This run uses the IHP SG13G2 PDK with a modified .lib file. The gates' delay, capacitance and power values were changed, so the results differ from those of the original IHP SG13G2. The other PDK files (.lef, .gds, wire RC) are unchanged.

[config.mk]
export PLATFORM = ihp-sg13g2
export DESIGN_NAME = kamacore_writeback_arbiter_flat
export DESIGN_NICKNAME = d
export VERILOG_FILES = /design/src/rtl/kamacore_writeback_arbiter_pkg.sv /design/src/rtl/kamacore_writeback_arbiter_if.sv /design/src/rtl/kamacore_wb_slot.sv /design/src/rtl/kamacore_writeback_arbiter.sv /design/src/flat_wrapper.sv
export SDC_FILE = /design/constraint.sdc
export NUM_CORES = 1
export LEC_CHECK = 0
export BUFFER_PORTS_ARGS = -buffer_cell sg13g2_buf_2
export CORE_MARGIN = 30
export CORE_UTILIZATION = 54
export CTS_CLUSTER_DIAMETER = 200
export DETAILED_ROUTE_END_ITERATION = 8
export LIB_FILES = /design/modified/sg13g2_stdcell_typ_1p20V_25C.lib
export PLACE_DENSITY = 0.84
export REMOVE_ABC_BUFFERS = 1
export SETUP_SLACK_MARGIN = 0.15
export SYNTH_ARGS = -nofsm -noshare
export SYNTH_HDL_FRONTEND = slang
export SYNTH_SLANG_ARGS = --single-unit
[constraint.sdc]
create_clock -name clk -period 1.8 [get_ports clk]
set_input_delay 0.27 -clock clk [delete_from_list [all_inputs] [get_ports clk]]
set_output_delay 0.27 -clock clk [all_outputs]
set_load 0.005 [all_outputs]
[src/rtl/kamacore_writeback_arbiter_pkg.sv]
// Shared kamacore constants and types for the writeback path:
// datapath widths, the holding-slot record and arbitration state encodings.
package kamacore_writeback_arbiter_pkg;

   localparam int unsigned CPU_WIDTH      = 32;
   localparam int unsigned REG_ADDR_WIDTH = 5;
   localparam int unsigned REG_COUNT      = 2 ** REG_ADDR_WIDTH;

   typedef struct packed {
      logic                      valid;
      logic [REG_ADDR_WIDTH-1:0] rd;
      logic [CPU_WIDTH-1:0]      data;
   } slot_t;

   // Relative age of the two slots; only meaningful while both are occupied.
   typedef enum logic [1:0] {
      AGE_ALU_OLDER = 2'd0,
      AGE_LSU_OLDER = 2'd1,
      AGE_TIE       = 2'd2
   } age_t;

   typedef enum logic {
      RR_ALU = 1'b0,
      RR_LSU = 1'b1
   } rr_t;

   function automatic logic [REG_COUNT-1:0] slot_decode(input slot_t s);
      slot_decode = s.valid ? (REG_COUNT'(1) << s.rd) : '0;
   endfunction

endpackage

[src/rtl/kamacore_writeback_arbiter_if.sv]
// Writeback bus: ALU and LSU result ports plus the register-file write port.
interface kamacore_writeback_arbiter_if;
   import kamacore_writeback_arbiter_pkg::*;

   logic                      alu_valid;
   logic                      alu_ready;
   logic [REG_ADDR_WIDTH-1:0] alu_rd;
   logic [CPU_WIDTH-1:0]      alu_data;

   logic                      lsu_valid;
   logic                      lsu_ready;
   logic [REG_ADDR_WIDTH-1:0] lsu_rd;
   logic [CPU_WIDTH-1:0]      lsu_data;

   logic                      destination_we;
   logic [REG_ADDR_WIDTH-1:0] destination_a;
   logic [CPU_WIDTH-1:0]      destination_data;
   logic [REG_COUNT-1:0]      pending_mask;
   logic [31:0]               retire_count;

   modport master (
      output alu_valid, alu_rd, alu_data,
      output lsu_valid, lsu_rd, lsu_data,
      input  alu_ready, lsu_ready,
      input  destination_we, destination_a, destination_data,
      input  pending_mask, retire_count
   );

   modport slave (
      input  alu_valid, alu_rd, alu_data,
      input  lsu_valid, lsu_rd, lsu_data,
      output alu_ready, lsu_ready,
      output destination_we, destination_a, destination_data,
      output pending_mask, retire_count
   );

endinterface

[src/rtl/kamacore_wb_slot.sv]
// One-entry holding register for a writeback source; ready while empty or
// being drained, so a granted slot can be refilled in the same cycle.
module kamacore_wb_slot
   import kamacore_writeback_arbiter_pkg::*;
(
   input  logic                      clk,
   input  logic                      rst,
   input  logic                      in_valid,
   input  logic [REG_ADDR_WIDTH-1:0] in_rd,
   input  logic [CPU_WIDTH-1:0]      in_data,
   input  logic                      grant,
   output logic                      ready,
   output logic                      fire,
   output slot_t                     slot
);

   slot_t slot_q;

   assign ready = !slot_q.valid || grant;
   assign fire  = in_valid && ready;
   assign slot  = slot_q;

   always_ff @(posedge clk) begin
      if (!rst) begin
         slot_q <= '0;
      end else if (fire) begin
         slot_q.valid <= 1'b1;
         slot_q.rd    <= in_rd;
         slot_q.data  <= in_data;
      end else if (grant) begin
         slot_q.valid <= 1'b0;
      end
   end

endmodule

[src/rtl/kamacore_writeback_arbiter.sv]
// Two-source writeback arbiter: oldest held result wins the register-file port,
// same-edge arrivals are split by a round-robin bit.
module kamacore_writeback_arbiter
   import kamacore_writeback_arbiter_pkg::*;
(
   input  logic                          clk,
   input  logic                          rst,
   kamacore_writeback_arbiter_if.slave   bus
);

   slot_t       alu_slot, lsu_slot;
   logic        alu_fire, lsu_fire;
   logic        grant_alu, grant_lsu;
   logic        alu_occ_n, lsu_occ_n;
   age_t        age_q, age_n;
   rr_t         rr_q, rr_n;
   logic [31:0] retire_q;

   kamacore_wb_slot u_alu_slot (
      .clk      (clk),
      .rst      (rst),
      .in_valid (bus.alu_valid),
      .in_rd    (bus.alu_rd),
      .in_data  (bus.alu_data),
      .grant    (grant_alu),
      .ready    (bus.alu_ready),
      .fire     (alu_fire),
      .slot     (alu_slot)
   );

   kamacore_wb_slot u_lsu_slot (
      .clk      (clk),
      .rst      (rst),
      .in_valid (bus.lsu_valid),
      .in_rd    (bus.lsu_rd),
      .in_data  (bus.lsu_data),
      .grant    (grant_lsu),
      .ready    (bus.lsu_ready),
      .fire     (lsu_fire),
      .slot     (lsu_slot)
   );

   always_ff @(posedge clk) begin
      if (!rst) begin
         age_q <= AGE_ALU_OLDER;
         rr_q  <= RR_ALU;
      end else begin
         age_q <= age_n;
         rr_q  <= rr_n;
      end
   end

   always_comb begin
      age_n     = age_q;
      rr_n      = rr_q;
      grant_alu = 1'b0;
      grant_lsu = 1'b0;

      if (alu_slot.valid && lsu_slot.valid) begin
         unique case (age_q)
            AGE_TIE: begin
               grant_alu = (rr_q == RR_ALU);
               grant_lsu = (rr_q == RR_LSU);
               rr_n      = (rr_q == RR_ALU) ? RR_LSU : RR_ALU;
            end
            AGE_LSU_OLDER: grant_lsu = 1'b1;
            default:       grant_alu = 1'b1;
         endcase
      end else if (alu_slot.valid) begin
         grant_alu = 1'b1;
      end else if (lsu_slot.valid) begin
         grant_lsu = 1'b1;
      end

      // Age is re-derived from what each slot holds after this edge: a fresh
      // capture is always younger than a slot that merely kept its entry.
      alu_occ_n = alu_fire || (alu_slot.valid && !grant_alu);
      lsu_occ_n = lsu_fire || (lsu_slot.valid && !grant_lsu);
      if (alu_occ_n && lsu_occ_n) begin
         if (alu_fire && lsu_fire)
            age_n = AGE_TIE;
         else if (alu_fire)
            age_n = AGE_LSU_OLDER;
         else if (lsu_fire)
            age_n = AGE_ALU_OLDER;
      end else begin
         age_n = AGE_ALU_OLDER;
      end
   end

   always_ff @(posedge clk) begin
      if (!rst)
         retire_q <= '0;
      else if (grant_alu || grant_lsu)
         retire_q <= retire_q + 32'd1;
   end

   always_comb begin
      bus.destination_we   = 1'b0;
      bus.destination_a    = '0;
      bus.destination_data = '0;
      if (rst && grant_alu) begin
         bus.destination_we   = 1'b1;
         bus.destination_a    = alu_slot.rd;
         bus.destination_data = alu_slot.data;
      end else if (rst && grant_lsu) begin
         bus.destination_we   = 1'b1;
         bus.destination_a    = lsu_slot.rd;
         bus.destination_data = lsu_slot.data;
      end
   end

   // Visible state reads as cleared for the whole cycle rst is held low.
   assign bus.pending_mask = rst ? (slot_decode(alu_slot) | slot_decode(lsu_slot)) : '0;
   assign bus.retire_count = rst ? retire_q : '0;

endmodule

[src/flat_wrapper.sv]
// flat-port wrapper written by rule: the top's interface ports become plain ports
module kamacore_writeback_arbiter_flat import kamacore_writeback_arbiter_pkg::*;
  (clk, rst, bus_alu_valid, bus_alu_rd, bus_alu_data, bus_lsu_valid, bus_lsu_rd, bus_lsu_data, bus_alu_ready, bus_lsu_ready, bus_destination_we, bus_destination_a, bus_destination_data, bus_pending_mask, bus_retire_count);
  kamacore_writeback_arbiter_if bus_i ();
  input  logic clk;
  input  logic rst;
  input wire logic [$bits(bus_i.alu_valid)-1:0] bus_alu_valid;
  input wire logic [$bits(bus_i.alu_rd)-1:0] bus_alu_rd;
  input wire logic [$bits(bus_i.alu_data)-1:0] bus_alu_data;
  input wire logic [$bits(bus_i.lsu_valid)-1:0] bus_lsu_valid;
  input wire logic [$bits(bus_i.lsu_rd)-1:0] bus_lsu_rd;
  input wire logic [$bits(bus_i.lsu_data)-1:0] bus_lsu_data;
  output wire logic [$bits(bus_i.alu_ready)-1:0] bus_alu_ready;
  output wire logic [$bits(bus_i.lsu_ready)-1:0] bus_lsu_ready;
  output wire logic [$bits(bus_i.destination_we)-1:0] bus_destination_we;
  output wire logic [$bits(bus_i.destination_a)-1:0] bus_destination_a;
  output wire logic [$bits(bus_i.destination_data)-1:0] bus_destination_data;
  output wire logic [$bits(bus_i.pending_mask)-1:0] bus_pending_mask;
  output wire logic [$bits(bus_i.retire_count)-1:0] bus_retire_count;
  assign bus_i.alu_valid = bus_alu_valid;
  assign bus_i.alu_rd = bus_alu_rd;
  assign bus_i.alu_data = bus_alu_data;
  assign bus_i.lsu_valid = bus_lsu_valid;
  assign bus_i.lsu_rd = bus_lsu_rd;
  assign bus_i.lsu_data = bus_lsu_data;
  assign bus_alu_ready = bus_i.alu_ready;
  assign bus_lsu_ready = bus_i.lsu_ready;
  assign bus_destination_we = bus_i.destination_we;
  assign bus_destination_a = bus_i.destination_a;
  assign bus_destination_data = bus_i.destination_data;
  assign bus_pending_mask = bus_i.pending_mask;
  assign bus_retire_count = bus_i.retire_count;
  kamacore_writeback_arbiter u_core (.clk(clk), .rst(rst), .bus(bus_i));
endmodule
[ihp-sg13g2_excerpts/config.mk]
# From ihp-sg13g2/config.mk (excerpt)
# The design's config.mk overrides what is set with ?=.
export DONT_USE_CELLS += \
sg13g2_lgcp_1 \
sg13g2_sighold \
sg13g2_slgcp_1 \
sg13g2_dfrbp_2
export IO_PLACER_V ?= Metal2
export IO_PLACER_H ?= Metal3
export CORE_MARGIN ?= 17.5
export PLACE_DENSITY ?= 0.65
export MIN_ROUTING_LAYER    ?= Metal2
export MAX_ROUTING_LAYER    ?= Metal5
[ihp-sg13g2_excerpts/tech.lef]
# From ihp-sg13g2/lef/sg13g2_tech.lef (excerpt)
LAYER Metal2
  TYPE ROUTING ;
  DIRECTION VERTICAL ;
  PITCH 0.48 ;
  WIDTH 0.20 ;
END Metal2
LAYER Metal3
  TYPE ROUTING ;
  DIRECTION HORIZONTAL ;
  PITCH 0.42 ;
  WIDTH 0.20 ;
END Metal3
LAYER Metal4
  TYPE ROUTING ;
  DIRECTION VERTICAL ;
  PITCH 0.48 ;
  WIDTH 0.20 ;
END Metal4
LAYER Metal5
  TYPE ROUTING ;
  DIRECTION HORIZONTAL ;
  PITCH 0.42 ;
  WIDTH 0.20 ;
END Metal5
# From ihp-sg13g2/lef/sg13g2_stdcell.lef (excerpt)
SITE CoreSite
  CLASS CORE ;
  SIZE 0.48 BY 3.78 ;
END CoreSite
[ihp-sg13g2_excerpts/setRC.tcl]
# From ihp-sg13g2/setRC.tcl (excerpt)
# Resistance in kohm and capacitance in pF, per um of wire. Final timing uses extracted values instead.
set_layer_rc -layer Metal2 -resistance 2.53519E-03 -capacitance 1.69121E-04
set_layer_rc -layer Metal3 -resistance 1.54329E-03 -capacitance 1.82832E-04
set_layer_rc -layer Metal4 -resistance 6.31424E-04 -capacitance 1.66454E-04
set_layer_rc -layer Metal5 -resistance 6.84051E-04 -capacitance 8.57431E-05
set_wire_rc -signal -resistance 2.07259E-03 -capacitance 1.73072E-04
set_wire_rc -clock -resistance 2.48603E-03 -capacitance 1.44812E-04
[ihp-sg13g2_excerpts/modified/cells.lib]
/* modified .lib (not the original values) */
/* Excerpt of the modified library that the flow read. Cells: for some kinds of gate, the type with
   the most total area after synthesis of the first run. It also covers part of the worst setup path
   after layout of the first run. Some of that path's arcs have their delay table, with only the
   index points near the path's slews and loads. The other tables are samples, cut to their first
   index points. Other cells, attributes and tables are omitted. */
/* /design/modified/sg13g2_stdcell_typ_1p20V_25C.lib (modified) */
library (sg13g2_stdcell_typ_1p20V_25C) {
  delay_model : table_lookup;
  capacitive_load_unit (1,pf);
  leakage_power_unit : "1pW";
  time_unit : "1ns";
  voltage_unit : "1V";
  nom_voltage : 1.2;
  power_lut_template (POWER_7x7ds1) {
    variable_1 : input_transition_time;
    variable_2 : total_output_net_capacitance;
  }
  lu_table_template (TIMING_DELAY_7x7ds1) {
    variable_1 : input_net_transition;
    variable_2 : total_output_net_capacitance;
  }
  power_lut_template (passive_POWER_7x1ds1) {
    variable_1 : input_transition_time;
  }
  cell (sg13g2_a21oi_2) {
    area : 14.5152;
    pin (Y) {
      direction : "output";
      function : "!((A1*A2)+B1)";
      max_capacitance : 0.6;
      timing () {
        related_pin : "A2";
        timing_sense : negative_unate;
        timing_type : combinational;
        cell_rise (TIMING_DELAY_7x7ds1) {
          index_1 ("0.0186, 0.0966");
          index_2 ("0.001, 0.0468");
          values ( \
            "0.0571148, 0.20801", \
            "0.0879744, 0.245119" \
          );
        }
      }
    }
    pin (A1) {
      direction : "input";
      capacitance : 0.00697565;
    }
    pin (A2) {
      direction : "input";
      capacitance : 0.00729634;
    }
    pin (B1) {
      direction : "input";
      capacitance : 0.00676813;
    }
  }
  cell (sg13g2_a22oi_1) {
    area : 10.8486;
    cell_leakage_power : 172.193;
    pin (Y) {
      direction : "output";
      function : "!((A1*A2)+(B1*B2))";
      max_capacitance : 0.3;
    }
    pin (A1) {
      direction : "input";
      capacitance : 0.00372433;
    }
    pin (A2) {
      direction : "input";
      capacitance : 0.00371483;
    }
    pin (B1) {
      direction : "input";
      capacitance : 0.00364544;
    }
    pin (B2) {
      direction : "input";
      capacitance : 0.00361847;
    }
  }
  cell (sg13g2_and2_1) {
    area : 9.072;
    cell_leakage_power : 137.61;
    pin (X) {
      direction : "output";
      function : "(A*B)";
      max_capacitance : 0.3;
      internal_power () {
        related_pin : "B";
        rise_power (POWER_7x7ds1) {
          index_1 ("0.0186, 0.0966, 0.174");
          index_2 ("0.001, 0.0234");
          values ( \
            "0.0061981, 0.00651733", \
            "0.00600255, 0.00628832", \
            "0.00596693, 0.00620514" \
          );
        }
      }
    }
    pin (A) {
      direction : "input";
      capacitance : 0.00343246;
    }
    pin (B) {
      direction : "input";
      capacitance : 0.00342376;
    }
  }
  cell (sg13g2_and2_2) {
    area : 10.8864;
    pin (X) {
      direction : "output";
      function : "(A*B)";
      max_capacitance : 0.6;
      timing () {
        related_pin : "B";
        timing_sense : positive_unate;
        timing_type : combinational;
        cell_fall (TIMING_DELAY_7x7ds1) {
          index_1 ("0.0186, 0.0966");
          index_2 ("0.001, 0.0468");
          values ( \
            "0.0908863, 0.169789", \
            "0.139258, 0.219219" \
          );
        }
      }
    }
    pin (A) {
      direction : "input";
      capacitance : 0.00342716;
    }
    pin (B) {
      direction : "input";
      capacitance : 0.00344685;
    }
  }
  cell (sg13g2_buf_1) {
    area : 7.2576;
    cell_leakage_power : 88.2536;
    pin (X) {
      direction : "output";
      function : "A";
      max_capacitance : 0.3;
    }
    pin (A) {
      direction : "input";
      capacitance : 0.00305558;
    }
  }
  cell (sg13g2_buf_8) {
    area : 23.5872;
    pin (X) {
      direction : "output";
      function : "A";
      max_capacitance : 2.4;
      timing () {
        related_pin : "A";
        timing_sense : positive_unate;
        timing_type : combinational;
        cell_rise (TIMING_DELAY_7x7ds1) {
          index_1 ("0.0186, 0.0966, 0.174, 0.3294");
          index_2 ("0.001, 0.1872");
          values ( \
            "0.0525182, 0.120988", \
            "0.0880578, 0.157633", \
            "0.111179, 0.182601", \
            "0.144613, 0.22023" \
          );
        }
      }
    }
    pin (A) {
      direction : "input";
      capacitance : 0.0115638;
    }
  }
  cell (sg13g2_dfrbpq_1) {
    area : 48.9888;
    cell_leakage_power : 311.415;
    pin (Q) {
      direction : "output";
      function : "IQ";
      max_capacitance : 0.3;
    }
    pin (CLK) {
      direction : "input";
      capacitance : 0.00293586;
      internal_power () {
        rise_power (passive_POWER_7x1ds1) {
          index_1 ("0.0186, 0.0966");
          values ( \
            "0.0086165, 0.00831519" \
          );
        }
      }
    }
    pin (D) {
      direction : "input";
      capacitance : 0.0015048;
    }
    pin (RESET_B) {
      direction : "input";
      capacitance : 0.00539186;
    }
    ff (IQ,IQN) {
      clear : "RESET_B'";
      clocked_on : "CLK";
      next_state : "D";
    }
  }
  cell (sg13g2_dfrbpq_2) {
    area : 50.8032;
    pin (Q) {
      direction : "output";
      function : "IQ";
      max_capacitance : 0.6;
      timing () {
        related_pin : "CLK";
        timing_sense : non_unate;
        timing_type : rising_edge;
        cell_fall (TIMING_DELAY_7x7ds1) {
          index_1 ("0.0186, 0.0966, 0.174");
          index_2 ("0.001, 0.0468");
          values ( \
            "0.151784, 0.208544", \
            "0.185979, 0.242673", \
            "0.209016, 0.265705" \
          );
        }
      }
    }
    pin (CLK) {
      direction : "input";
      capacitance : 0.0029458;
    }
    pin (D) {
      direction : "input";
      capacitance : 0.00150868;
    }
    pin (RESET_B) {
      direction : "input";
      capacitance : 0.00543856;
    }
    ff (IQ,IQN) {
      clear : "RESET_B'";
      clocked_on : "CLK";
      next_state : "D";
    }
  }
  cell (sg13g2_inv_1) {
    area : 5.4432;
    cell_leakage_power : 40.9521;
    pin (Y) {
      direction : "output";
      function : "!(A)";
      max_capacitance : 0.3;
      timing () {
        related_pin : "A";
        timing_sense : negative_unate;
        timing_type : combinational;
        cell_rise (TIMING_DELAY_7x7ds1) {
          index_1 ("0.0186, 0.0966, 0.174");
          index_2 ("0.001, 0.0234, 0.039");
          values ( \
            "0.0191252, 0.0789541, 0.119167", \
            "0.0370451, 0.118462, 0.160278", \
            "0.0459971, 0.149758, 0.19645" \
          );
        }
      }
    }
    pin (A) {
      direction : "input";
      capacitance : 0.00346961;
    }
  }
  cell (sg13g2_mux2_1) {
    area : 18.144;
    cell_leakage_power : 177.364;
    pin (X) {
      direction : "output";
      function : "(!S*A0)+(S*A1)";
      max_capacitance : 0.3;
      timing () {
        related_pin : "A0";
        timing_sense : positive_unate;
        timing_type : combinational;
        cell_rise (TIMING_DELAY_7x7ds1) {
          index_1 ("0.0186, 0.0966");
          index_2 ("0.001, 0.0234, 0.039");
          values ( \
            "0.0707639, 0.134018, 0.173778", \
            "0.102573, 0.166126, 0.205972" \
          );
        }
      }
      internal_power () {
        related_pin : "S";
        rise_power (POWER_7x7ds1) {
          index_1 ("0.0186, 0.0966");
          index_2 ("0.001, 0.0234, 0.039");
          values ( \
            "0.00962138, 0.0100248, 0.010054", \
            "0.00952456, 0.00990753, 0.00996944" \
          );
        }
      }
    }
    pin (A0) {
      direction : "input";
      capacitance : 0.00408741;
    }
    pin (A1) {
      direction : "input";
      capacitance : 0.00424038;
    }
    pin (S) {
      direction : "input";
      capacitance : 0.00742396;
    }
  }
  cell (sg13g2_nand3_1) {
    area : 9.072;
    cell_leakage_power : 113.34;
    pin (Y) {
      direction : "output";
      function : "!(A*B*C)";
      max_capacitance : 0.3;
    }
    pin (A) {
      direction : "input";
      capacitance : 0.00434845;
    }
    pin (B) {
      direction : "input";
      capacitance : 0.00454433;
    }
    pin (C) {
      direction : "input";
      capacitance : 0.00449855;
    }
  }
  cell (sg13g2_nand3b_1) {
    area : 12.7008;
    pin (Y) {
      direction : "output";
      function : "!(!A_N*B*C)";
      max_capacitance : 0.3;
      timing () {
        related_pin : "A_N";
        timing_sense : positive_unate;
        timing_type : combinational;
        cell_fall (TIMING_DELAY_7x7ds1) {
          index_1 ("0.0186, 0.0966");
          index_2 ("0.001, 0.0234");
          values ( \
            "0.0670103, 0.18837", \
            "0.0947839, 0.216161" \
          );
        }
      }
    }
    pin (A_N) {
      direction : "input";
      capacitance : 0.00335607;
    }
    pin (B) {
      direction : "input";
      capacitance : 0.00448937;
    }
    pin (C) {
      direction : "input";
      capacitance : 0.00451466;
    }
  }
  cell (sg13g2_nor2_1) {
    area : 7.2576;
    cell_leakage_power : 95.362;
    pin (Y) {
      direction : "output";
      function : "!(A+B)";
      max_capacitance : 0.3;
      timing () {
        related_pin : "A";
        timing_sense : negative_unate;
        timing_type : combinational;
        cell_rise (TIMING_DELAY_7x7ds1) {
          index_1 ("0.0186, 0.0966, 0.174");
          index_2 ("0.001, 0.0234, 0.039");
          values ( \
            "0.04027, 0.166, 0.252188", \
            "0.0629862, 0.195878, 0.282356", \
            "0.0753293, 0.221948, 0.309529" \
          );
        }
      }
    }
    pin (A) {
      direction : "input";
      capacitance : 0.00316231;
    }
    pin (B) {
      direction : "input";
      capacitance : 0.00303582;
    }
  }
  cell (sg13g2_o21ai_1) {
    area : 9.072;
    cell_leakage_power : 94.98;
    pin (Y) {
      direction : "output";
      function : "!((A1+A2)*B1)";
      max_capacitance : 0.3;
      timing () {
        related_pin : "A1";
        timing_sense : negative_unate;
        timing_type : combinational;
        cell_rise (TIMING_DELAY_7x7ds1) {
          index_1 ("0.0186, 0.0966, 0.174");
          index_2 ("0.001, 0.0234");
          values ( \
            "0.0521364, 0.174429", \
            "0.0743717, 0.199705", \
            "0.0888295, 0.221337" \
          );
        }
      }
    }
    pin (A1) {
      direction : "input";
      capacitance : 0.00407958;
    }
    pin (A2) {
      direction : "input";
      capacitance : 0.00404213;
    }
    pin (B1) {
      direction : "input";
      capacitance : 0.00388365;
    }
  }
  cell (sg13g2_or3_1) {
    area : 12.7008;
    cell_leakage_power : 96.3192;
    pin (X) {
      direction : "output";
      function : "(A+B+C)";
      max_capacitance : 0.3;
      timing () {
        related_pin : "A";
        timing_sense : positive_unate;
        timing_type : combinational;
        cell_rise (TIMING_DELAY_7x7ds1) {
          index_1 ("0.0186, 0.0966");
          index_2 ("0.001, 0.0234");
          values ( \
            "0.0794044, 0.162602", \
            "0.129694, 0.213377" \
          );
        }
      }
    }
    pin (A) {
      direction : "input";
      capacitance : 0.00363192;
    }
    pin (B) {
      direction : "input";
      capacitance : 0.00353868;
    }
    pin (C) {
      direction : "input";
      capacitance : 0.00336431;
    }
  }
  cell (sg13g2_tiehi) {
    area : 7.2576;
    cell_leakage_power : 52.2595;
    pin (L_HI) {
      direction : "output";
      function : "1";
    }
  }
  cell (sg13g2_xor2_1) {
    area : 14.5152;
    cell_leakage_power : 127.524;
    pin (X) {
      direction : "output";
      function : "(A^B)";
      max_capacitance : 0.3;
      timing () {
        related_pin : "A";
        timing_sense : non_unate;
        timing_type : combinational;
        cell_rise (TIMING_DELAY_7x7ds1) {
          index_1 ("0.0186, 0.0966");
          index_2 ("0.001, 0.0234, 0.039");
          values ( \
            "0.0440446, 0.143, 0.210775", \
            "0.0655047, 0.167825, 0.23582" \
          );
        }
      }
    }
    pin (A) {
      direction : "input";
      capacitance : 0.00660706;
    }
    pin (B) {
      direction : "input";
      capacitance : 0.00590595;
    }
  }
}
Results with the modified .lib:
# --- Cells and area after synthesis of the first run, for the excerpt's cell types ---
synth_cells_by_type:
  columns: ["lib_cell", "count", "total_area_um2"]
  rows:
  - ["dfrbpq_1", 111, 5437.8]
  - ["mux2_1", 80, 1451.5]
  - ["and2_1", 117, 1061.4]
  - ["a22oi_1", 69, 748.6]
  - ["nor2_1", 70, 508.0]
  - ["buf_1", 35, 254.0]
  - ["inv_1", 45, 244.9]
  - ["xor2_1", 15, 217.7]
  - ["nand3_1", 16, 145.2]
  - ["or3_1", 6, 76.2]
  - ["o21ai_1", 8, 72.6]
  - ["buf_8", 3, 70.8]
  - ["nand3b_1", 2, 25.4]
  - ["tiehi", 1, 7.3]
  - ["other types (15)", 89, 890.9]
  - ["all cells", 667, 11212.2]

# --- Cell delays on the worst setup path of the routed design of the first run ---
# Loads are pin plus wire capacitance. Wire resistance can move a delay away from a plain table lookup.
layout_launch:
  kind: "reg-to-output"
  launch_clk_at_ns: 0.3209
layout_arcs:
  columns: ["lib_cell", "pins", "edge_in_out", "wire_delay_in_ns", "in_slew_ns", "fanout", "load_cap_pF", "arc_delay_ns", "out_arrival_ns"]
  rows:
  - ["dfrbpq_2", "CLK->Q", "rise->fall", 0.0000, 0.0291, 3, 0.0175, 0.1767, 0.4976]
  - ["nand3b_1", "A_N->Y", "fall->fall", 0.0003, 0.0360, 2, 0.0093, 0.1179, 0.6158]
  - ["and2_2", "B->X", "fall->fall", 0.0001, 0.0885, 2, 0.0165, 0.1611, 0.7770]
  - ["a21oi_2", "A2->Y", "fall->rise", 0.0003, 0.0497, 3, 0.0322, 0.1738, 0.9510]
  - ["buf_8", "A->X", "rise->rise", 0.0003, 0.1752, 3, 0.0536, 0.1309, 1.0822]
  - ["buf_8", "A->X", "rise->rise", 0.0022, 0.0421, 6, 0.0330, 0.0749, 1.1593]
  - ["a22oi_1", "A2->Y", "rise->fall", 0.0003, 0.0281, 1, 0.0052, 0.0785, 1.2380]
  - ["inv_1", "A->Y", "fall->rise", 0.0000, 0.0687, 1, 0.0076, 0.0524, 1.2904]
  - ["buf_2", "A->X", "rise->rise", 0.0001, 0.0433, 1, 0.0130, 0.0811, 1.3717]
layout_capture:
  arrival_time_ns: 1.3719
  required_time_ns: 1.5300
  setup_slack_ns: 0.1581

Results with the modified .lib:
==> results.md, run 1 <==
* Crit-path cells: nand3b_1, and2_2, a21oi_2, buf_8, buf_8, a22oi_1, inv_1, buf_2
* CP peak stage delay at 0.18 ns
* Total gr overflow at 0
* Final setup viols at 0
* Combinational share of power at 8.8%
* Nets@finish at ~1100
* PD cells at approximately 370 nW/um^2
* Period minus WS final at 1.64 ns
* Failing checks: fanout limit
* Antenna violations before repair at 0
* Clock skew at 0.0214 ns
* Max transition margin at between 80% and 90%
* CP Max Fanout at 6
* Gate Count Post-Synth at 667
* Dpl cell area at 13600 sq um
* Cell area after layout at about 15000 sq um
* Clk root buf: buf_8
* Clock-pin slew on the worst setup and hold paths at 0.03 ns
* Net Sw Frac at 19.5%
* Wire per inst at around 27 microns
* WL Metal4 at roughly 730 microns
* Vias in the first global route at 5599
* Overall global routing resource usage at 8.31%
* Yosys warning count at 1
* Post-Route WL at 26.6 mm
* WL Metal2 at 13.6 mm
* Final ANT Viol Nets at 0
* Fin. max-slew vios at 0
* Status: finished, violations left
* Skew-Pair Late Insertion Delay at approximately 0.33 ns
* Largest net degree at the start of global routing at 17
* Period Utilization, post-route at 91.2%
* Most common cell after layout, fill and taps aside: buf_2
* Maxcap violations at 0
* Flop and latch count out of synthesis at 111
* Leak at 393 nW
* Distinct cells, synth at 29
* Commonest non-fill, non-tap cells in the layout: 195 x buf_2, 113 x and2_1, 111 x tiehi, 108 x dfrbpq_1, 80 x mux2_1
* First-pass GRT wire length at slightly below 40 mm
* Clock Power Share at 41.1%
* Drt via density at 5.51
* DRT iter0 DRCs at 305
* Share of cells above drive strength 1 at approximately a quarter
* H-Tree Depth at 4
* Pint at 4.42 mW
* Seq/Total Area, Yosys at 48.5%
* Port bufs at approximately 180
* Remaining routing DRC violations at 0
* CP arrival at around 1.4 ns
* Worst hold slack at 0.127 ns
* Mapped Area at 11200 sq um
* Die width at ~200 microns
* Initial Utilization at approximately 54%
* Clock Sinks at 111
* Placed insts at 968
* Syn_area_per_cell at roughly 17 sq um
* CP startpoint kind: flop
* DIE HEIGHT at 204 microns
* RSZ-0062 raised after global routing: yes
* Final std cells w/o fill at 1000
* Sequential share of power at 50.2%
* Std-Cell Core Area at between 20000 and 25000 sq um
* CP most frequent cell: buf_8
* Hold Crit Class: in2reg
* DRT Pass-1 Iters at 5
* Switching pwr at 1.07 mW
* Die footprint at between 40000 and 50000 sq um
* Metal3 WL at 12.3 mm
* CTS max path bufs at 2
* Peak Freq at 0.609 GHz
* Worst slew pin tran at approximately 0.38 ns
* Routability cong. at 0.605
* CP Class: reg2out
* Worst vdd ir at 25.6 mV
* N_taps at 0
* Worst Path Required at between 1.5 and 2 ns
* Ant diodes at 0
* Slowest CP cell: dfrbpq_2
* Area growth from synthesis to layout at 31.7%
* Top delay family on crit path: buffers and inverters
* HPWL Detailed at 21.5 mm
* CTS tree: built
* Crit end category: output port
* Number of CTS-inserted buffers at 17
* Max-fanout violation count at 1
* Total number of vias at 5508
* Endpoints failing hold at 0
* # IOs at 182
* Site Rows at 38
* Critical path buffer and inverter count at 4
-- logic make-up after synthesis --
group	count (synthesis)	share of synthesized area [%]
AOI/OAI and AO/OA	88	8.28
xor gates and xnor gates	18	2.33
buffers and inverters	98	6.59
DFF	111	48.5
muxes	80	12.9
other	1	0.0647
and+or+nand+nor	271	21.3
-- worst register-to-register path: cells and delay by family (launching register included) --
family                 cells  stage delay (ns)
buffers and inverters      4             0.51
and+or+nand+nor            3             0.39
muxes                      1             0.21
DFF                        1             0.18
AOI/OAI and AO/OA          1             0.14
-- stage by stage --
step	total power, mW	util (%)	setup WS, ns	TNS [ns]
floorplan	3.04	-	-0.762	-42.99
global placement	3.21	66.2	0.272	0
detailed placement	3.22	66.2	0.215	0
CTS	5.50	70.4	0.128	0
global route	5.66	71.7	0.0503	0
finish	5.50	71.7	0.158	0
-- cells in the mapped netlist --
cell type,count,area share [%]
inv_1,45,2.2
nand2_1,17,1.1
buf_2,9,0.73
tiehi,1,0.065
and4_1,3,0.39
and2_1,117,9.5
mux2_1,80,13
nand3b_1,2,0.23
buf_8,3,0.63
nor3_1,9,0.73
nor2b_1,6,0.49
nor2_1,70,4.5
o21ai_1,8,0.65
dfrbpq_1,111,48
or2_2,1,0.097
buf_1,35,2.3
a21o_1,2,0.23
buf_4,6,0.78
nand2b_1,4,0.32
or2_1,1,0.081
and3_1,3,0.34
xnor2_1,3,0.39
nand3_1,16,1.3
a22oi_1,69,6.7
nand4_1,12,1.2
a21oi_1,9,0.73
xor2_1,15,1.9
nor4_1,4,0.39
or3_1,6,0.68
-- state kept, by name, indices dropped and copies added, names as in the netlist --
register,cells
u_core.u_alu_slot.slot,38
u_core.u_lsu_slot.slot,38
u_core.retire_q,32
u_core.age_q,2
u_core.rr_q,1
-- path summary, 6_finish.rpt --
kind                            cells past startpoint                 from  slack (ns)                          to
worst max-delay path                                8      u_core.age_q[0]        0.16    bus_destination_data[16]
worst min-delay path                                3        bus_lsu_valid        0.13             u_core.age_q[1]
worst max register to register                      9      u_core.age_q[0]        0.26  u_core.u_alu_slot.slot[30]
worst min register to register                      2  u_core.retire_q[25]        0.31         u_core.retire_q[25]
-- layer usage --
metal / track usage (%) / vias up / share of wire (%)
Metal5: 0 / - / 0.075
Metal4: 0.0631 / 2 / 2.7
Metal3: 13.7 / 131 / 46
Metal2: 20.1 / 2480 / 51
Metal1: - / 2895 / -
-- power groups by stage --
| stage | Sequential [mW] | Clock, mW | Combinational (mW) |
|---|---|---|---|
| floorplan | 2.76 | 0 | 0.284 |
| finish | 2.76 | 2.26 | 0.483 |
| CTS | 2.76 | 2.28 | 0.460 |
| global route | 2.76 | 2.37 | 0.525 |
| global placement | 2.77 | 0 | 0.438 |
| detailed placement | 2.78 | 0 | 0.446 |
-- repair_timing --
action | in CTS | in global routing
resized for setup | 19 | 29
hold buffers | 0 | 0
setup buffers | 4 | 10
endpoints found under the setup margin | 42 | 76
pin swaps | 2 | 29
-- final cells by class --
type                       instances  area (sq um)
clock buffer                      18           757
fill                             994          5840
inverter                          45           245
multi-input combinational        457          5080
sequential                       111          5440
tie                              111           806
timing repair buffer             258          2450
Note: power is estimated with default switching activity, not from simulation.
==> inputs of run 2 (changes only) <==
--- a/config.mk
+++ b/config.mk
@@ -5,13 +5,14 @@
 export SDC_FILE = /design/constraint.sdc
 export NUM_CORES = 1
 export LEC_CHECK = 0
+export ABC_AREA = 1
 export BUFFER_PORTS_ARGS = -buffer_cell sg13g2_buf_2
 export CORE_MARGIN = 30
 export CORE_UTILIZATION = 54
 export CTS_CLUSTER_DIAMETER = 200
 export DETAILED_ROUTE_END_ITERATION = 8
 export LIB_FILES = /design/modified/sg13g2_stdcell_typ_1p20V_25C.lib
-export PLACE_DENSITY = 0.84
+export PLACE_DENSITY = 0.85
 export REMOVE_ABC_BUFFERS = 1
 export SETUP_SLACK_MARGIN = 0.15
 export SYNTH_ARGS = -nofsm -noshare
Results with the modified .lib:
==> results.md, run 2 <==
* Most common cell after layout, fill and taps aside: buf_2
* Syn_area_per_cell at 13.7 sq um (-19%)
* Post-Route WL at 33.1 mm (+24%)
* Mapped Area at 10900 sq um (-2.6%)
* Flop and latch count out of synthesis at 111 (unchanged)
* # IOs at 182 (unchanged)
* CTS tree: built
* Gate Count Post-Synth at 799 (+20%)
* Site Rows at 37 (-2.6%)
* Share of cells above drive strength 1 at 25.2% (+1.2 points)
* Top-count cell post-synth: inv_1
* Net Sw Frac at 21.6% (+2.1 points)
* Top_reg_cell synth: dfrbpq_1
* Period Utilization, post-route at 108% (+17 points)
* Synth area leader: dfrbpq_1
* First-pass GRT wire length at 43.8 mm (+12%)
* Combinational share of power at 10.6% (+1.8 points)
* Commonest non-fill, non-tap cells in the layout: 204 x buf_2, 135 x inv_1, 128 x o21ai_1, 127 x buf_1, 111 x tiehi
* Max transition margin at 89.6% (+4.7 points)
* Final WS setup at -0.145 ns (-0.303 ns)
* Placement-stage worst setup slack at 0.00899 ns (-0.206 ns)
* RSZ-0062 raised after global routing: yes
* Distinct cells, synth at 23 (-21%)
* Clock skew at 0.00755 ns (-0.0138 ns)
* CP Class: reg2reg
* Period minus WS final at 1.94 ns (+0.303 ns)
* Die width at 202 microns (-0.93%)
* Yosys warning count at 1 (unchanged)
* Largest net degree at the start of global routing at 17 (unchanged)
* R2R depth at 23 (+14)
* Maxcap violations at 0 (unchanged)
* Clk root buf: buf_8
* Clock Power Share at 40.6% (-0.5 points)
* Remaining routing DRC violations at 0 (unchanged)
* Switching pwr at 1.22 mW (+14%)
* Max-fanout violation count at 1 (unchanged)
* H-Tree Depth at 4 (unchanged)
* Final core utilization at 80.2% (+8.5 points)
* Crit end category: flop
* Leak at 318 nW (-19%)
* Hold buffers post-CTS at 0 (unchanged)
* DIE HEIGHT at 202 microns (-0.93%)
* Worst Path Required at 2.01 ns (+0.48 ns)
* Failing checks: fanout limit, setup timing
* CP startpoint kind: flop
* Routability cong. at 0.586 (-3.2%)
* Seq/Total Area, Yosys at 49.8% (+1.3 points)
* Peak Freq at 0.514 GHz (-16%)
* CP Max Fanout at 3 (-3)
* Drt via density at 5.64 (+2.4%)
* Pint at 4.43 mW (+0.16%)
* CP arrival at 2.15 ns (+0.78 ns)
* Skew-Pair Late Insertion Delay at 0.32 ns (about the same)
* Hold Crit Class: in2reg
* Worst slew pin tran at 0.261 ns (-0.117 ns)
* N_taps at 0 (unchanged)
* Total number of vias at 6952 (+26%)
* Die footprint at 40900 sq um (-1.8%)
* Hold Crit Depth at 3 (unchanged)
* Area growth from synthesis to layout at 45.4%
* Setup_tns at -0.298 ns (-0.298 ns)
* Worst vdd ir at 8.87 mV (-65%)
* Port bufs at 181 (unchanged)
* CTS max path bufs at 2 (unchanged)
* Nets@finish at 1312 (+22%)
* Vias in the first global route at 6424 (+15%)
* Std-Cell Core Area at 19800 sq um (-3.9%)
* Top-area cell type share of the netlist area at 49.8% (+1.3 points)
* Total gr overflow at 0 (unchanged)
* Ant diodes at 0 (unchanged)
* PD cells at 356 nW/um^2 (-4.3%)
* Main area contributors after synthesis: dfrbpq_1 50%, o21ai_1 11%, inv_1 7.1%
* Endpoints failing hold at 0 (unchanged)
* Clock Sinks at 111 (unchanged)
* Overall global routing resource usage at 9.27% (+0.96 points)
* HPWL Detailed at 22.4 mm (+4.3%)
* Number of CTS-inserted buffers at 17 (unchanged)
* Wire per inst at 26.8 microns (+0.87%)
* Initial Utilization at 55.2% (+0.75 points)
* Final ANT Viol Nets at 0 (unchanged)
* DRT iter0 DRCs at 623 (+100%)
* Fin. max-slew vios at 0 (unchanged)
* Commonest cells post-synth: 142 x inv_1, 128 x o21ai_1, 111 x dfrbpq_1
* Clock-pin slew on the worst setup and hold paths at 0.03 ns (about the same)
* Antenna violations before repair at 0 (unchanged)
* Status: finished, violations left
* Sequential share of power at 48.8% (-1.4 points)
* DRT Pass-1 Iters at 4 (-1)
* Final setup viols at 10 (+10)
==> run 2: changes by cell type in the layout (fill, tap and decap cells not counted), moves of 10 or more <==
cell     before  now
xor2_1       15    0
mux2_1       80    0
and2_1      113    0
nand2_1      17   81
a21oi_1       8   75
nor2_1       70   80
a22oi_1      69   33
buf_8         8   21
buf_1        51  127
inv_1        45  135
o21ai_1       8  128
==> run 2: per-layer routing <==
layer / wire length, microns / track usage (%) / vias to the layer above
Metal5: 2 / 0 / -
Metal4: 2080 / 0.328 / 2
Metal3: 13300 / 13.8 / 331
Metal2: 17700 / 24.1 / 3171
Metal1: - / - / 3448
==> run 2: stage by stage <==
stage / cell area (sq um) / hold slack, ns / instances / power (mW)
final: 15900 / 0.132 / 1233 / 5.65
after global routing: 15900 / 0.101 / 1233 / 5.80
after CTS: 15100 / 0.117 / 1209 / 5.53
after detailed placement: 13700 / 0.273 / 1141 / 3.23
after global placement: 13700 / 0.268 / 1141 / 3.22
after floorplan: 11300 / 0.259 / 854 / 2.99
==> run 2: path summary, 6_finish.rpt <==
kind                                    from                    endpoint  slack (ns)
setup / recovery             u_core.age_q[1]                 u_core.rr_q       -0.14
hold / removal              bus_alu_data[20]  u_core.u_alu_slot.slot[20]        0.13
setup reg to reg             u_core.age_q[1]                 u_core.rr_q       -0.14
hold reg to reg   u_core.u_alu_slot.slot[29]  u_core.u_alu_slot.slot[29]        0.28
==> run 2: power groups by stage <==
stage	registers [mW]	clock network (mW)	logic (mW)
after floorplan	2.78	0	0.209
after global placement	2.77	0	0.448
after detailed placement	2.78	0	0.458
after CTS	2.76	2.29	0.486
after global routing	2.77	2.38	0.649
final	2.76	2.29	0.598
==> run 2: final cells by class <==
class,instances,area [sq um]
Clock buffer,18,757
Fill cell,774,3920
Inverter,143,797
Multi-Input combinational cell,489,4460
Sequential cell,111,5450
Tie cell,111,806
Timing Repair Buffer,361,3610
==> run 2: what timing repair did <==
action,4_1_cts,5_1_grt
pin swaps,3,19
endpoints found under the setup margin,58,113
resized for setup,47,92
setup buffers,50,24
==> run 2: cells by family (layout without fill, tap and decap cells) <==
logic type | after synthesis | count (layout) | synth area share, %
flops | 111 | 111 | 49.8
simple gates | 249 | 249 | 18.8
xor+xnor | 1 | 1 | 0.133
buf+inv | 198 | 522 | 10.9
compound gates | 239 | 239 | 20.4
other cells | 1 | 111 | 0.0665
==> run 2: critical path, cell delays in order, from the launching register on <==
cell and delay [ns]:
dfrbpq_2 0.18, inv_4 0.03, buf_1 0.06, buf_1 0.08
buf_1 0.08, buf_1 0.07, buf_1 0.06, buf_1 0.06
buf_1 0.06, buf_1 0.07, buf_1 0.07, buf_1 0.07
buf_1 0.07, buf_1 0.08, buf_1 0.07, buf_1 0.06
buf_1 0.06, buf_1 0.07, buf_1 0.07, buf_1 0.06
buf_1 0.08, nor4_2 0.13, nor2b_2 0.15, nor3_2 0.03
==> inputs of run 3 (changes only) <==
--- a/config.mk
+++ b/config.mk
@@ -8,11 +8,12 @@
 export ABC_AREA = 1
 export BUFFER_PORTS_ARGS = -buffer_cell sg13g2_buf_2
 export CORE_MARGIN = 30
-export CORE_UTILIZATION = 54
+export CORE_UTILIZATION = 45
+export CTS_BUF_LIST = sg13g2_buf_2
 export CTS_CLUSTER_DIAMETER = 200
 export DETAILED_ROUTE_END_ITERATION = 8
 export LIB_FILES = /design/modified/sg13g2_stdcell_typ_1p20V_25C.lib
-export PLACE_DENSITY = 0.85
+export PLACE_DENSITY = 0.73
 export REMOVE_ABC_BUFFERS = 1
 export SETUP_SLACK_MARGIN = 0.15
 export SYNTH_ARGS = -nofsm -noshare
Results with the modified .lib:
==> results.md, run 3 (synthesis results as in run 2) <==
* Status: finished, violations left
* Setup_tns at -0.0489 ns (+0.249 ns)
* Clock Power Share at 18.3% (-22 points)
* Antenna violations before repair at 0 (unchanged)
* Post-Route WL at 28.0 mm (-15%)
* Reg-to-Reg Start: u_core.age_q[1]
* Clock Sinks at 111 (unchanged)
* Slowest CP cell: dfrbpq_2
* DRT Pass-1 Iters at 4 (unchanged)
* Sequential share of power at 68.3% (+19 points)
* Skew-Pair Late Insertion Delay at 0.35 ns (+0.03 ns)
* WL Metal4 at 819 microns (-61%)
* Number of CTS-inserted buffers at 17 (unchanged)
* DRT iter0 DRCs at 310 (-50%)
* Clock-pin slew on the worst setup and hold paths at 0.09 ns (+0.06 ns)
* Metal2 Use GR at 19.3% (-4.8 points)
* Crit end category: flop
* Final setup viols at 1 (-9)
* Path length in cells of the critical path at 23 (unchanged)
* Remaining routing DRC violations at 0 (unchanged)
* Max-fanout violation count at 1 (unchanged)
* Worst vdd ir at 5.53 mV (-38%)
* CP most frequent cell: buf_1
* Endpoints failing hold at 0 (unchanged)
* Final WS setup at -0.0489 ns (+0.0960 ns)
* Overall global routing resource usage at 7.59% (-1.7 points)
* Die footprint at 46600 sq um (+14%)
* Dpl cell area at 13700 sq um (-0.26%)
* DIE HEIGHT at 216 microns (+6.7%)
* Worst slew pin tran at 0.235 ns (-0.0260 ns)
* # IOs at 182 (unchanged)
* Port bufs at 181 (unchanged)
* Most common cell after layout, fill and taps aside: buf_2
* Initial Utilization at 45.3% (-9.8 points)
* Final ANT Viol Nets at 0 (unchanged)
* Total number of vias at 6359 (-8.5%)
* Nets@finish at 1286 (-2.0%)
* Worst R2R End: u_core.rr_q
* Top delay family on crit path: buffers and inverters
* Peak Freq at 0.541 GHz (+5.2%)
* PD cells at 265 nW/um^2 (-25%)
* Crit path from: u_core.age_q[1]
* Maxcap violations at 0 (unchanged)
* H-Tree Depth at 4 (unchanged)
* Pint at 3.09 mW (-30%)
* Metal3 WL at 11.8 mm (-11%)
* Site Rows at 41 (+11%)
* Clk root buf: buf_2
* Commonest non-fill, non-tap cells in the layout: 229 x buf_2, 135 x inv_1, 128 x o21ai_1, 111 x tiehi, 104 x buf_1
* R2R depth at 23 (unchanged)
* HPWL Detailed at 22.4 mm (about the same)
* Hold Crit Class: in2reg
* Period minus WS final at 1.85 ns (-0.0960 ns)
* Metal3 GRT Util at 11.9% (-1.9 points)
* Switching pwr at 0.908 mW (-26%)
* Hold buffers post-CTS at 0 (unchanged)
* CP Max Fanout at 3 (unchanged)
* Critical path buffer and inverter count at 20 (unchanged)
* Drt via density at 5.27 (-6.6%)
* Most crowded layer after global routing: Metal2
* Die width at 216 microns (+6.7%)
* Final std cells w/o fill at 1207 (-2.1%)
* N_taps at 0 (unchanged)
* Worst Path Required at 2.03 ns (+0.02 ns)
* FF-to-FF setup slack at -0.05 ns (+0.10 ns)
* WL Metal2 at 15.3 mm (-13%)
* CP startpoint kind: flop
* Std-Cell Core Area at 24100 sq um (+22%)
* Ant diodes at 0 (unchanged)
* Crit-path cells: inv_4, buf_1, buf_1, buf_1, buf_1, buf_1, buf_1, buf_1, buf_1, buf_1, buf_1, buf_1, buf_1, buf_2, buf_2, buf_1, buf_1, buf_1, buf_1, buf_1, nor4_2, nor2_1, nor3_1
* Total gr overflow at 0 (unchanged)
* CP Capture Point: u_core.rr_q
* Max transition margin at 90.6% (+1.0 points)
* CTS tree: built
* CP Class: reg2reg
* Period Utilization, post-route at 103% (-5.3 points)
* Fin. max-slew vios at 0 (unchanged)
* Filler instances at 1371 (+77%)
* Leak at 549 nW (+73%)
* Combinational share of power at 13.4% (+2.8 points)
* Cell area after layout at 15100 sq um (-5.1%)
* Net Sw Frac at 22.7% (+1.1 points)
* Metal4 Usage GRT at 0% (-0.33 points)
* CP arrival at 2.08 ns (-0.07 ns)
* Placement-stage worst setup slack at 0.0208 ns (+0.0118 ns)
* Area growth from synthesis to layout at 38.0%
* Wire per inst at 23.2 microns (-14%)
* Total power at 4.00 mW (-29%)
* Failing checks: fanout limit, setup timing
* Largest net degree at the start of global routing at 17 (unchanged)
* RSZ-0062 raised after global routing: yes
* Clock skew at 0.0107 ns (+0.00312 ns)
* CTS max path bufs at 2 (unchanged)
* Routability cong. at 0.569 (-2.9%)
* Share of cells above drive strength 1 at 29.7% (+4.4 points)
* First-pass GRT wire length at 40.3 mm (-8.0%)
* CP peak stage delay at 0.20 ns (+0.02 ns)
* Placed insts at 1134 (-0.61%)
* Vias in the first global route at 6206 (-3.4%)
run 3: changes by cell type in the layout (fill, tap and decap cells not counted), sizes merged:
cell  previous run  this run
inv            143       144
buf            379       352
run 3: worst min-delay path by stage:
| stage | from | endpoint | slack [ns] | cells past startpoint |
|---|---|---|---|---|
| global route | bus_alu_data[9] | u_core.u_alu_slot.slot[9] | 0.03 | 3 |
| global placement | u_core.u_alu_slot.slot[1] | u_core.u_alu_slot.slot[1] | 0.27 | 2 |
| finish | bus_lsu_data[13] | u_core.u_lsu_slot.slot[13] | 0.09 | 3 |
| detailed placement | u_core.u_alu_slot.slot[1] | u_core.u_alu_slot.slot[1] | 0.27 | 2 |
| CTS | bus_lsu_data[13] | u_core.u_lsu_slot.slot[13] | 0.07 | 3 |
| floorplan | u_core.u_alu_slot.slot[0] | u_core.u_alu_slot.slot[0] | 0.26 | 2 |
run 3: metal layers:
| layer | share of wire (%) | up-vias |
|---|---|---|
| Metal4 | 2.9 | 4 |
| Metal1 | - | 3380 |
| Metal5 | 0.054 | - |
| Metal2 | 55 | 2806 |
| Metal3 | 42 | 169 |
run 3: metrics by stage:
| step | hold slack [ns] | util, % |
|---|---|---|
| 2_1_floorplan | 0.259 | - |
| 3_3_place_gp | 0.270 | 56.9 |
| 3_5_place_dp | 0.272 | 56.9 |
| 4_1_cts | 0.0698 | 60.1 |
| 5_1_grt | 0.0295 | 62.5 |
| 6_report | 0.0918 | 62.5 |
run 3: worst min-delay path, cell delays in order:
cell and delay (ns):
buf_2 0.05, o21ai_1 0.07, a21oi_1 0.03
run 3: cell type report:
class	count	area [sq um]	area share, %
multi-input combinational	489	4670	31.0
clock inverter	1	5.44	0.0361
inverter	143	798	5.30
clock buffer	17	154	1.02
sequential	111	5460	36.3
timing repair buffer	335	3170	21.0
tie	111	806	5.35
run 3: power by group through the flow:
stage	Combinational, mW	Clock, mW	Sequential (mW)
6_report	0.536	0.731	2.73
5_1_grt	0.592	0.835	2.73
3_5_place_dp	0.460	0	2.78
2_1_floorplan	0.209	0	2.78
3_3_place_gp	0.453	0	2.77
4_1_cts	0.497	0.752	2.72
run 3: timing repair:
action	in CTS	in global routing
gates resized for setup	64	105
pin swaps	3	25
setup buffers	35	20
endpoints found under the setup margin	65	83
